`config.mk`:
```
export PLATFORM = ihp-sg13g2
export DESIGN_NAME = cnt_snapshot_arbiter
export DESIGN_NICKNAME = d
export VERILOG_FILES = /design/src/rtl/cnt_snapshot_arbiter.sv
export SDC_FILE = /design/constraint.sdc
export NUM_CORES = 1
export LEC_CHECK = 0
export ABC_AREA = 1
export BUFFER_PORTS_ARGS = -buffer_cell sg13g2_buf_1
export CAP_MARGIN = 25
export CORE_UTILIZATION = 55
export DETAILED_ROUTE_END_ITERATION = 7
export PLACE_DENSITY = 0.76
export SYNTH_ARGS = -nofsm -noshare
export SYNTH_HDL_FRONTEND = slang
export SYNTH_SLANG_ARGS = --single-unit
```
`constraint.sdc`:
```
create_clock -name clk -period 7.2 [get_ports clk]
set_clock_uncertainty 0.15 [all_clocks]
set_input_delay 1.08 -clock clk [delete_from_list [all_inputs] [get_ports clk]]
set_output_delay 1.08 -clock clk [all_outputs]
set_load 0.03 [all_outputs]
```
`src/rtl/cnt_snapshot_arbiter.sv`:
```
// Round-robin timestamp snapshot arbiter behind the gray-count synchronizer.
// Returns the snapshot plus per-requester delta and flags backward count steps.
module cnt_snapshot_arbiter #(
    parameter int WIDTH = 28,
    parameter int NREQ  = 4,
    parameter int IDW   = 2
) (
    input  logic             clk,
    input  logic             resetn,
    input  logic [WIDTH-1:0] cnt_sync,
    input  logic             en,
    input  logic [NREQ-1:0]  req,
    input  logic             clr_err,
    output logic [NREQ-1:0]  gnt,
    output logic             ts_valid,
    output logic [IDW-1:0]   ts_id,
    output logic [WIDTH-1:0] ts_data,
    output logic [WIDTH-1:0] ts_delta,
    output logic             mono_err
);

    localparam logic [IDW-1:0] LAST_IDX = IDW'(NREQ - 1);
    localparam logic [IDW:0]   NREQ_W   = (IDW + 1)'(NREQ);

    logic [NREQ-1:0]  gnt_q, gnt_d;
    logic [IDW-1:0]   ts_id_q, ts_id_d;
    logic [WIDTH-1:0] ts_data_q, ts_data_d;
    logic [WIDTH-1:0] ts_delta_q, ts_delta_d;
    logic [IDW-1:0]   ptr_q, ptr_d;
    logic [WIDTH-1:0] last_ts_q [NREQ];
    logic [WIDTH-1:0] last_ts_d [NREQ];
    logic [NREQ-1:0]  first_q, first_d;
    logic [WIDTH-1:0] prev_q, prev_d;
    logic             prev_valid_q, prev_valid_d;
    logic             mono_err_q, mono_err_d;

    logic [NREQ-1:0]  eligible;
    logic             found;
    logic [IDW-1:0]   win;
    logic [IDW:0]     pos;
    logic [WIDTH-1:0] step;
    logic             back_step;

    // The requester granted this cycle is masked so a held req is not re-granted.
    assign eligible = req & ~gnt_q;

    // Search eligible requesters starting at ptr, wrapping modulo NREQ.
    always_comb begin
        found = 1'b0;
        win   = '0;
        pos   = '0;
        for (int j = 0; j < NREQ; j++) begin
            pos = {1'b0, ptr_q} + (IDW + 1)'(j);
            if (pos >= NREQ_W) begin
                pos = pos - NREQ_W;
            end
            if (!found && eligible[pos[IDW-1:0]]) begin
                found = 1'b1;
                win   = pos[IDW-1:0];
            end
        end
    end

    // Grant bookkeeping: register snapshot, delta, per-requester history, pointer.
    always_comb begin
        gnt_d      = '0;
        ts_id_d    = ts_id_q;
        ts_data_d  = ts_data_q;
        ts_delta_d = ts_delta_q;
        ptr_d      = ptr_q;
        last_ts_d  = last_ts_q;
        first_d    = first_q;
        if (en && found) begin
            gnt_d[win]     = 1'b1;
            ts_id_d        = win;
            ts_data_d      = cnt_sync;
            ts_delta_d     = first_q[win] ? '0 : cnt_sync - last_ts_q[win];
            last_ts_d[win] = cnt_sync;
            first_d[win]   = 1'b0;
            ptr_d          = (win == LAST_IDX) ? '0 : win + 1'b1;
        end
    end

    // Backward-step detector; the top bit of the modular step marks a regression.
    always_comb begin
        step         = cnt_sync - prev_q;
        back_step    = prev_valid_q & step[WIDTH-1];
        prev_d       = cnt_sync;
        prev_valid_d = 1'b1;
        mono_err_d   = back_step | (mono_err_q & ~clr_err);
    end

    // State registers with asynchronous active-low reset.
    always_ff @(posedge clk or negedge resetn) begin
        if (!resetn) begin
            gnt_q        <= '0;
            ts_id_q      <= '0;
            ts_data_q    <= '0;
            ts_delta_q   <= '0;
            ptr_q        <= '0;
            first_q      <= '1;
            prev_q       <= '0;
            prev_valid_q <= 1'b0;
            mono_err_q   <= 1'b0;
            for (int i = 0; i < NREQ; i++) begin
                last_ts_q[i] <= '0;
            end
        end else begin
            gnt_q        <= gnt_d;
            ts_id_q      <= ts_id_d;
            ts_data_q    <= ts_data_d;
            ts_delta_q   <= ts_delta_d;
            ptr_q        <= ptr_d;
            first_q      <= first_d;
            prev_q       <= prev_d;
            prev_valid_q <= prev_valid_d;
            mono_err_q   <= mono_err_d;
            last_ts_q    <= last_ts_d;
        end
    end

    assign gnt      = gnt_q;
    assign ts_valid = |gnt_q;
    assign ts_id    = ts_id_q;
    assign ts_data  = ts_data_q;
    assign ts_delta = ts_delta_q;
    assign mono_err = mono_err_q;

endmodule
```
== Word level (Yosys, flattened, before mapping) ==
Cells that the tools add are included.
Word-level totals
  logic and storage cells: 88
  bits in registers: 210
  input bits: 36
Cells by class
  mux-type cells: 33
  reductions and logical operators: 10
  bitwise operators: 9
  add/subtract/negate cells: 10
  equality and inequality tests: 1
  $lt $le $gt $ge: 12
Operators with widths (number)
  112-bit bitwise mux: 1
  28-bit two-way mux: 4
  28-bit binary-select mux with 2-bit select: 1
  28-bit demux with 2-bit select: 1
  28-bit subtractor: 2
  2-bit two-way mux: 9
  2-bit by 3-bit < comparator with 1-bit output, second input constant: 5
  3-bit >= comparator, second input constant: 4
  1-bit binary-select mux with 2-bit select: 5
  1-bit two-way mux: 10
  4-bit AND: 2
  4-bit NOT: 2
  2-bit by 1-bit subtractor with 2-bit output, second input constant: 4
  2-bit by 2-bit adder with 3-bit output, second input constant: 2
  1-bit logical AND: 6
  4-bit two-way mux: 1
  4-bit OR reduction: 1
  2-bit by 1-bit adder with 3-bit output, second input constant: 1
  2-bit by 3-bit >= comparator with 1-bit output, second input constant: 1
  1-bit logical NOT: 3
  3-bit by 1-bit < comparator with 1-bit output, second input constant: 1
  2-bit NOT with 3-bit output: 1
  2-bit by 1-bit adder with 2-bit output, second input constant: 1
  1-bit AND: 2
  5 further kinds: 5

== Depth between registers and ports, before layout ==
Gate-level depths: netlist of the first run.
  depth after elaboration: 20
  gate-level depth with buffers: 43
  mapped depth without buffers: 41

== Least setup slack after synthesis of the first run ==
OpenSTA, ideal clock, no wires.
  path kind: input-to-reg
  from: in req[1]
  to: reg ts_delta_q[27], in the netlist ts_delta[27]
  slack: 3.456 ns
  stages on the path: 40
  path buffers: 1
  arrival: 3.477 ns
  cells stage by stage: nand3_1 > nand2_2 > nor2_2 > inv_4 > nor2_2 > nand2_1 > nand2_1 > nand2_2 > nor2_1 > buf_4 > inv_2 > o21ai_1 > nor2_2 > xnor2_1 > nand2_2 > nand3_1 > nand3_1 > nand2_2 > (+4 left out) > nand2_2 > nand2_2 > nand2_2 > nand2_2 > nand2_2 > nand2_2 > nand2_2 > nand2_2 > nand2_2 > nand2_2 > nand2_2 > nand2_2 > nand3_1 > nand2_2 > nand2_2 > nand2_2 > nand3_1 > nand2_1
On the way
  cells in the longest elaborated chain, start to end: 19
  elaborated cells between the ends (all ways): 32
Ends and longest elaborated chain
  start: declaration: RTL line 12  | input logic [NREQ-1:0] req,
  4-bit AND *: RTL line 45  | assign eligible = req & ~gnt_q;
  1-bit binary-select mux with 2-bit select: RTL line 57  | if (!found && eligible[pos[IDW-1:0]]) begin
  1-bit two-way mux (not written as such): RTL line 57
  1-bit two-way mux: RTL line 57
  1-bit logical NOT: RTL line 57
  1-bit logical AND: RTL line 57
  1-bit two-way mux: RTL line 57
  1-bit logical NOT: RTL line 57
  (+2 left out)
  1-bit logical NOT: RTL line 57
  1-bit logical AND: RTL line 57
  2-bit two-way mux: RTL line 57
  2-bit NOT with 3-bit output (not written as such): RTL line 77  | ts_delta_d = first_q[win] ? '0 : cnt_sync - last_ts_q[win];
  28-bit binary-select mux with 2-bit select: RTL line 77
  28-bit two-way mux (not written as such) (2 in series): RTL line 77
  28-bit subtractor: RTL line 77
  28-bit two-way mux: RTL line 77
  end signal: assignment: RTL line 112  | ts_delta_q <= ts_delta_d;
  end: declaration: RTL line 28  | logic [WIDTH-1:0] ts_delta_q, ts_delta_d;
Every way passes the cells marked *; elsewhere a longest branch is shown, timed or not. The select of a mux whose other input is x is not followed.
A chain may end at the register's enable or synchronous reset.

== Worst setup path after layout of the first run ==
  from: in req[1]
  to: reg ts_delta_q[23], in the netlist ts_delta[23]
Same word-level chain as after synthesis.

==> results of run 1 <==
## routing by layer
| layer | global-route usage (%) | up-vias |
|---|---|---|
| Metal1 | - | 4468 |
| Metal2 | 23.73 | 3933 |
| Metal3 | 14.99 | 163 |
| Metal4 | 0.2207 | 0 |
| Metal5 | 0 | - |
## layout make-up
class | count | area [sq um] | area share (%)
clock buffer | 34 | 1433 | 6.837
inverter | 135 | 760.2 | 3.626
multi-input combinational | 806 | 7033 | 33.54
sequential | 210 | 10290 | 49.07
tie | 1 | 7.258 | 0.03462
timing repair buffer | 199 | 1444 | 6.889
## kinds of logic (layout without fill, tap and decap cells)
| kind of cell | count (synthesis) | in the layout | share of synthesized area, % |
|---|---|---|---|
| AO/OA/AOI/OAI | 294 | 294 | 15.08 |
| other | 1 | 1 | 0.03911 |
| AND/OR/NAND/NOR | 507 | 507 | 22.41 |
| flip-flops | 210 | 210 | 55.44 |
| XOR/XNOR | 5 | 5 | 0.3911 |
| buffers and inverters | 189 | 368 | 6.639 |
## worst paths after layout
path | startpoint | to | slack (ns)
worst max-delay path | req[1] | ts_delta[23] | 2.95
worst min-delay path | prev_valid_q | mono_err | 0.13
worst max register to register | ptr_q[0] | ts_delta[23] | 3.32
worst min register to register | prev_valid_q | mono_err | 0.13
max in group asynchronous | resetn | last_ts_q[7] | 4.51
min in group asynchronous | resetn | last_ts_q[75] | 0.88
## metrics by stage
stage               cells  hold slack [ns]
floorplan            1206           0.1128
global placement     1351           0.1210
detailed placement   1351           0.1283
CTS                  1385           0.1380
global route         1385           0.1477
finish               1385           0.1334
## synthesized netlist by cell type
cell type	number
a21o_1	3
inv_2	1
nor4_1	1
nand2_2	40
tiehi	1
a22oi_1	59
nor2b_1	7
inv_8	1
buf_16	1
and2_1	30
nor2_1	117
xor2_1	2
nand4_1	3
nor3_1	8
buf_1	47
or2_1	1
nand3b_1	5
nand2_1	201
buf_4	3
buf_2	2
nand2b_2	2
inv_1	131
a221oi_1	3
nand3_1	51
buf_8	1
dfrbpq_1	210
o21ai_1	148
nor2b_2	4
nand2b_1	30
xnor2_1	3
a21oi_1	81
nor2_2	7
inv_4	2
## registers in the layout (all words and copies together), names as in the netlist
signal	count
first_q	4
ts_id	2
ts_data	28
ts_delta	28
prev_q	28
prev_valid_q	1
gnt	4
ptr_q	2
mono_err	1
last_ts_q	112
## worst max-delay path, delay by kind of cell
family | cells | cell delay [ns]
xor gates and xnor gates | 1 | 0.12
buffers and inverters | 4 | 0.40
AOI/OAI and AO/OA | 2 | 0.19
and+or+nand+nor | 32 | 2.46
==> run_results.csv, run 1 <==
group,metric,value,unit
die,core-area,0.03327,sq mm
min_path,holdPathStages,2,
timing,period_minus_slack,4.251,ns
drt,drtIter0Drc,461,
global_route,grtUsageTotal,9.502,%
final_layout,drive_gt1_share,6.570,%
drt,route.layer.metal2.wl,18.39,mm
cts,cts_buffer_depth,3,
critical_path,reg2reg_depth,37,
timing,slew_violations,0,
timing,setup_tns,0,ns
cts,clk_pin_slew_worst_paths,0.03,ns
timing,tightest_slew,0.7188,ns
timing,rsz0062_at_grt,"false",
critical_path,cp.required,7.22,ns
drt,viasPerCell,6.183,
critical_path,worstSetupEndpointType,"register",
die,tap_cells,0,
logic_synthesis,syn-cell-area,0.01856,sq mm
critical_path,worst-setup-path-type,"primary input to register",
drt,drc,0,
place,gp_congestion,0.4851,
drt,postRouteWirelength,34.80,mm
final_layout,most-common-layout-cells,"dfrbpq_1, nand2_1, buf_1",
timing,maxSlewHeadroom,71.33,%
cts,cts.repair.resized,0,
logic_synthesis,synth_top_area_share,55.44,%
die,die_h,218.7,um
drt,postRouteAntennaNets,0,
cts,worstSkewPairLatency,0.30,ns
timing,finalHoldViolations,0,
timing,fin_ws,2.949,ns
final_layout,fin_area,0.02097,sq mm
place,dp_hpwl,26.80,mm
logic_synthesis,seq_area_frac_synth,55.44,%
critical_path,crit_top_cell,"nand2_2",
final_layout,finish.net_count,1421,
die,dieArea,0.04783,sq mm
critical_path,critPathMaxFanout,8,
timing,clock.fmax,0.2352,GHz
drt,wl_per_cell,25.13,um
final_layout,nFillCells,1702,
global_route,overflow,0,
global_route,first_global_vias,8601,
drt,highest_layer,"Metal4",
cts,cts_root_buffer,"buf_8",
global_route,grt_antenna_before_repair,0,
final_layout,area.growth.synth_to_final,12.96,%
critical_path,cpMaxStageDelayCell,"buf_1",
job,drv_cap,0,
logic_synthesis,synth_area_leaders,"dfrbpq_1, nand2_1, o21ai_1",
logic_synthesis,synth-seq-cells,210,
cts,cts.sinks,210,
timing,drv_fanout,0,
drt,dr.pass1.iters,4,
timing,setup_viol,0,
place,placed_area,0.01953,sq mm
critical_path,critPathArrivalTime,4.27,ns
place,dpl_worst_slack,2.698,ns
drt,vias,8564,
final_layout,postLayoutCoreUtil,63.02,%
logic_synthesis,synth.distinct_cells,33,
timing,finalCritPeriodShare,59.05,%
global_route,grt_max_degree,9,
die,io_pins,100,
drt,wl_metal4,1.007,mm
cts,cts_max_level,2,
critical_path,cp-start-kind,"primary input",
cts,cts_hold_buf,0,
cts,postCtsSetupBuffers,0,
cts,cts_tree,"built",
outcome,outcome,"completed",
global_route,grt_pass1_wl,54.92,mm
final_layout,antenna_cells,0,
place,io_buffers,99,
logic_synthesis,syn_inst,1206,
min_path,min_path_type,"register to register",
logic_synthesis,synth.avg_cell_area,15.39,sq um
logic_synthesis,yosys_warnings,1,
drt,dr_wl_metal3,15.40,mm
die,fp-row-count,48,
cts,cts_buffers,32,
die,initial_utilization,55.79,%
critical_path,cpPeakStageDelay,0.23,ns
die,fp.dieW,218.7,um
final_layout,mostFrequentLayoutCell,"dfrbpq_1",
logic_synthesis,syn-num-nets,1242,
logic_synthesis,yosysTopAreaCell,"dfrbpq_1",
Power of run 1 is not shown: default switching activity piles up to over one toggle a cycle in this logic, so the estimate is an artifact.
==> inputs of run 2 (changes only) <==
--- a/config.mk
+++ b/config.mk
@@ -8,9 +8,9 @@
 export ABC_AREA = 1
 export BUFFER_PORTS_ARGS = -buffer_cell sg13g2_buf_1
 export CAP_MARGIN = 25
-export CORE_UTILIZATION = 55
+export CORE_UTILIZATION = 53
 export DETAILED_ROUTE_END_ITERATION = 7
-export PLACE_DENSITY = 0.76
+export PLACE_DENSITY = 0.77
 export SYNTH_ARGS = -nofsm -noshare
 export SYNTH_HDL_FRONTEND = slang
 export SYNTH_SLANG_ARGS = --single-unit
==> constraint.sdc (replaced) <==
create_clock -name clk -period 3.7 [get_ports clk]
set_clock_uncertainty 0.15 [all_clocks]
set_input_delay 0.555 -clock clk [delete_from_list [all_inputs] [get_ports clk]]
set_output_delay 0.555 -clock clk [all_outputs]
set_load 0.03 [all_outputs]
==> run 2 against run 1 <==
Compared with the run above: setup slack got worse by 2.7 ns; non-clock buffer count rose by 13; sequential share of layout area fell by 0.27 points; via count rose by 3.2%; critical path depth fell by 4; critical path type unchanged; critical endpoint unchanged.
==> run_results.csv, run 2 (synthesized netlist as in run 1, its figures left out) <==
group,metric,value,unit
cts,cts.sinks,210,
global_route,overflow,0,
timing,finalCritPeriodShare,93.78,%
critical_path,critPathArrivalTime,3.50,ns
cts,clk_pin_slew_worst_paths,0.03,ns
global_route,grt_pass1_wl,56.82,mm
critical_path,cp.required,3.73,ns
critical_path,reg2reg_depth,34,
die,io_pins,100,
global_route,grtUsageTotal,9.613,%
critical_path,critical_path.startpoint,"req[1]",
final_layout,stdcell_count,1398,
place,placed_cells,1360,
place,dp_hpwl,27.76,mm
die,die_h,222.1,um
critical_path,worstSetupEndpointType,"register",
place,gp_congestion,0.4955,
die,core-area,0.03458,sq mm
timing,fin_ws,0.2303,ns
place,io_buffers,99,
critical_path,cpMaxStageDelayCell,"buf_1",
critical_path,rr_startpoint,"ptr_q[0]",
timing,drv_fanout,0,
timing,slew_violations,0,
job,drv_cap,0,
timing,period_minus_slack,3.470,ns
global_route,first_global_vias,8855,
drt,dr.pass1.iters,5,
critical_path,critPathMaxFanout,5,
global_route,grt_max_degree,9,
drt,dr_wl_metal3,16.58,mm
drt,vias,8834,
critical_path,crit_top_cell,"nand2_2",
cts,cts_tree,"built",
cts,cts_buffers,32,
die,tap_cells,0,
critical_path,cpPeakStageDelay,0.18,ns
critical_path,worst-setup-path-type,"primary input to register",
timing,clock.fmax,0.2882,GHz
final_layout,mostFrequentLayoutCell,"dfrbpq_1",
critical_path,worstSetupPathDepth,35,
critical_path,cp_top_family,"simple AND/OR/NAND/NOR gates",
drt,postRouteWirelength,36.25,mm
min_path,min_path_type,"register to register",
cts,cts_max_level,2,
drt,route.layer.metal2.wl,18.35,mm
place,dpl_worst_slack,-0.02698,ns
critical_path,cp-start-kind,"primary input",
die,fp.dieW,222.1,um
cts,cts_root_buffer,"buf_8",
outcome,outcome,"completed",
final_layout,area.growth.synth_to_final,13.60,%
timing,setup_viol,0,
cts,cts_buffer_depth,3,
final_layout,finish.net_count,1434,
drt,viasPerCell,6.319,
global_route,grt_antenna_before_repair,0,
cts,cts_hold_buf,0,
die,initial_utilization,53.66,%
critical_path,endpoint,"ts_delta[23]",
timing,finalHoldViolations,0,
cts,worstSkewPairLatency,0.30,ns
final_layout,largest_register_ff_count,112,
final_layout,antenna_cells,0,
drt,postRouteAntennaNets,0,
drt,wl_per_cell,25.93,um
final_layout,drive_gt1_share,7.153,%
drt,wl_metal4,1.309,mm
critical_path,critPathBufInv,3,
drt,drc,0,
die,dieArea,0.04934,sq mm
final_layout,regMostFlops,"last_ts_q",
drt,drtIter0Drc,457,
timing,maxSlewHeadroom,87.03,%
min_path,holdPathStages,2,
critical_path,reg2reg_slack,0.26,ns
timing,tightest_slew,0.3253,ns
die,fp-row-count,49,
critical_path,r2r_end,"ts_delta[23]",
final_layout,most-common-layout-cells,"dfrbpq_1, buf_1, nand2_1",
==> run 2: cell types whose count changed in the layout (fill, tap and decap cells not counted) <==
cell / delta
buf_1: +6
buf_2: +6
buf_4: +1
dfrbpq_1: -1
dfrbpq_2: +1
nor2_1: -1
nor2_2: +1
==> run 2: cell type report <==
cell class | count | area (sq um)
tie | 1 | 7.258
timing repair buffer | 212 | 1557
inverter | 135 | 760.2
fill | 1811 | 13500
clock buffer | 34 | 1433
multi-input combinational | 806 | 7036
sequential | 210 | 10290
==> run 2: routing by layer <==
layer / up-vias / global-route usage [%] / share of wire (%)
Metal1: 4507 / - / -
Metal2: 4083 / 22.93 / 51
Metal3: 240 / 16.02 / 46
Metal4: 4 / 0.1600 / 3.6
Metal5: - / 0 / 0.019
==> run 2: worst min-delay path by stage <==
stage                      start         end  slack [ns]
finish              prev_valid_q    mono_err        0.14
global route          ts_data[8]  ts_data[8]        0.15
CTS                   first_q[1]  first_q[1]        0.13
detailed placement    first_q[1]  first_q[1]        0.13
global placement    prev_valid_q    mono_err        0.13
floorplan             first_q[3]  first_q[3]        0.11
==> run 2: timing repair <==
item / CTS / global route
setup endpoints to repair: 0 / 8
resized for setup: 0 / 3
setup buffers: 0 / 4
endpoints found under the hold margin: 0 / 0
==> run 2: worst reg2reg max path, delay by kind of cell (launching register included) <==
family,cells,stage delay [ns]
XOR/XNOR,1,0.16
AO/OA/AOI/OAI,2,0.19
AND/OR/NAND/NOR,30,2.38
flip-flops,1,0.26
buffers and inverters,1,0.18
==> run 2: metrics by stage <==
stage / instance area (sq um) / hold WS [ns] / setup TNS, ns / util (%)
global placement: 19610 / 0.1258 / 0 / 56.71
global route: 21080 / 0.1489 / -0.007122 / 60.96
finish: 21080 / 0.1357 / 0 / 60.96
detailed placement: 19610 / 0.1250 / -0.03187 / 56.71
floorplan: 18560 / 0.1128 / 0 / -
CTS: 21050 / 0.1320 / 0 / 60.86
Power of run 2 is left out for the same reason.
==> inputs of run 3 (changes only) <==
--- a/config.mk
+++ b/config.mk
@@ -11,6 +11,7 @@
 export CORE_UTILIZATION = 53
 export DETAILED_ROUTE_END_ITERATION = 7
 export PLACE_DENSITY = 0.77
+export RECOVER_POWER = 100
 export SYNTH_ARGS = -nofsm -noshare
 export SYNTH_HDL_FRONTEND = slang
 export SYNTH_SLANG_ARGS = --single-unit
==> run 3 against run 2 <==
Compared with the run above: global-route usage stayed put; final area hardly changed; critical path depth is 1 higher; critical path type unchanged.
==> run_results.csv, run 3 (synthesized netlist as in run 1, its figures left out) <==
group,metric,value,unit
outcome,outcome,"completed",
job,drv_cap,0,
drt,postRouteWirelength,36.21,mm
drt,dr.pass1.iters,5,
cts,cts_hold_buf,0,
drt,postRouteAntennaNets,0,
timing,clock.fmax,0.2882,GHz
final_layout,mostFrequentLayoutCell,"dfrbpq_1",
timing,setup_viol,0,
global_route,grt_pass1_wl,56.82,mm
global_route,grtUsageTotal,9.613,%
die,tap_cells,0,
final_layout,antenna_cells,0,
critical_path,cp.required,3.73,ns
critical_path,critPathMaxFanout,5,
drt,drtIter0Drc,408,
cts,clk_pin_slew_worst_paths,0.03,ns
die,core-area,0.03458,sq mm
global_route,overflow,0,
cts,cts_buffers,32,
place,dp_hpwl,27.76,mm
place,placed_cells,1360,
critical_path,cpPeakStageDelay,0.18,ns
timing,slew_violations,0,
final_layout,finish.net_count,1434,
die,die_h,222.1,um
cts,cts_max_level,2,
critical_path,crit_top_cell,"nand2_2",
place,dpl_worst_slack,-0.02698,ns
cts,cts.sinks,210,
final_layout,stdcell_count,1398,
global_route,grt_max_degree,9,
critical_path,worstSetupEndpointType,"register",
critical_path,critPathArrivalTime,3.50,ns
die,io_pins,100,
die,initial_utilization,53.66,%
timing,drv_fanout,0,
global_route,first_global_vias,8855,
cts,worstSkewPairLatency,0.31,ns
min_path,hp-start,"ts_data[5]",
die,fp.dieW,222.1,um
drt,viasPerCell,6.307,
place,io_buffers,99,
cts,cts_buffer_depth,3,
critical_path,cp-start-kind,"primary input",
final_layout,postLayoutCoreUtil,60.95,%
global_route,grt_antenna_before_repair,0,
drt,drc,0,
final_layout,regMostFlops,"last_ts_q",
die,fp-row-count,49,
final_layout,area.growth.synth_to_final,13.57,%
critical_path,cpMaxStageDelayCell,"buf_1",
timing,finalHoldViolations,0,
timing,tightest_slew,0.3324,ns
place,gp_congestion,0.4955,
critical_path,rr_startpoint,"ptr_q[0]",
timing,maxSlewHeadroom,86.74,%
final_layout,most-common-layout-cells,"dfrbpq_1, buf_1, nand2_1",
timing,finalCritPeriodShare,93.79,%
die,dieArea,0.04934,sq mm
cts,cts_root_buffer,"buf_8",
timing,period_minus_slack,3.470,ns
drt,wl_per_cell,25.90,um
final_layout,largest_register_ff_count,112,
final_layout,drive_gt1_share,6.938,%
timing,fin_ws,0.2296,ns
min_path,min_path_type,"register to register",
drt,vias,8817,
critical_path,critical_path.startpoint,"req[2]",
cts,cts_tree,"built",
critical_path,worst-setup-path-type,"primary input to register",
run 3: cell type report:
cell class	count	area, sq um
Fill cell	1814	13510
Tie cell	1	7.258
Inverter	135	760.2
Timing Repair Buffer	212	1551
Multi-Input combinational cell	806	7036
Sequential cell	210	10290
Clock buffer	34	1433
run 3: path summary, 6_finish.rpt:
check,slack [ns],cells past startpoint,to
setup / recovery,0.23,36,ts_delta[23]
hold / removal,0.14,2,ts_data[5]
setup reg to reg,0.26,34,ts_delta[23]
hold reg to reg,0.14,2,ts_data[5]
max in group asynchronous,1.95,5,last_ts_q[40]
min in group asynchronous,0.47,1,last_ts_q[26]
run 3: metrics by stage:
stage	area, sq um	setup TNS [ns]	hold WS (ns)
after floorplan	18560	0	0.1128
after global placement	19610	0	0.1258
after detailed placement	19610	-0.03187	0.1250
after CTS	21050	0	0.1320
after global routing	21080	-0.007114	0.1489
final	21080	0	0.1352
run 3: repair_timing:
item,in CTS,in global routing
resized for setup,0,3
setup buffers,0,4
setup endpoints to repair,0,8
run 3: metal layers:
layer	vias up	wire (um)	global-route usage, %
Metal3	226	16560	16.02
Metal4	8	1099	0.1600
Metal2	4078	18530	22.93
Metal1	4505	-	-
Metal5	-	20	0
run 3: critical path: cells and delay by family:
kind	cells	cell delay, ns
buffers and inverters	2	0.25
AO/OA/AOI/OAI	2	0.19
AND/OR/NAND/NOR	32	2.51
Power of run 3 is left out for the same reason.
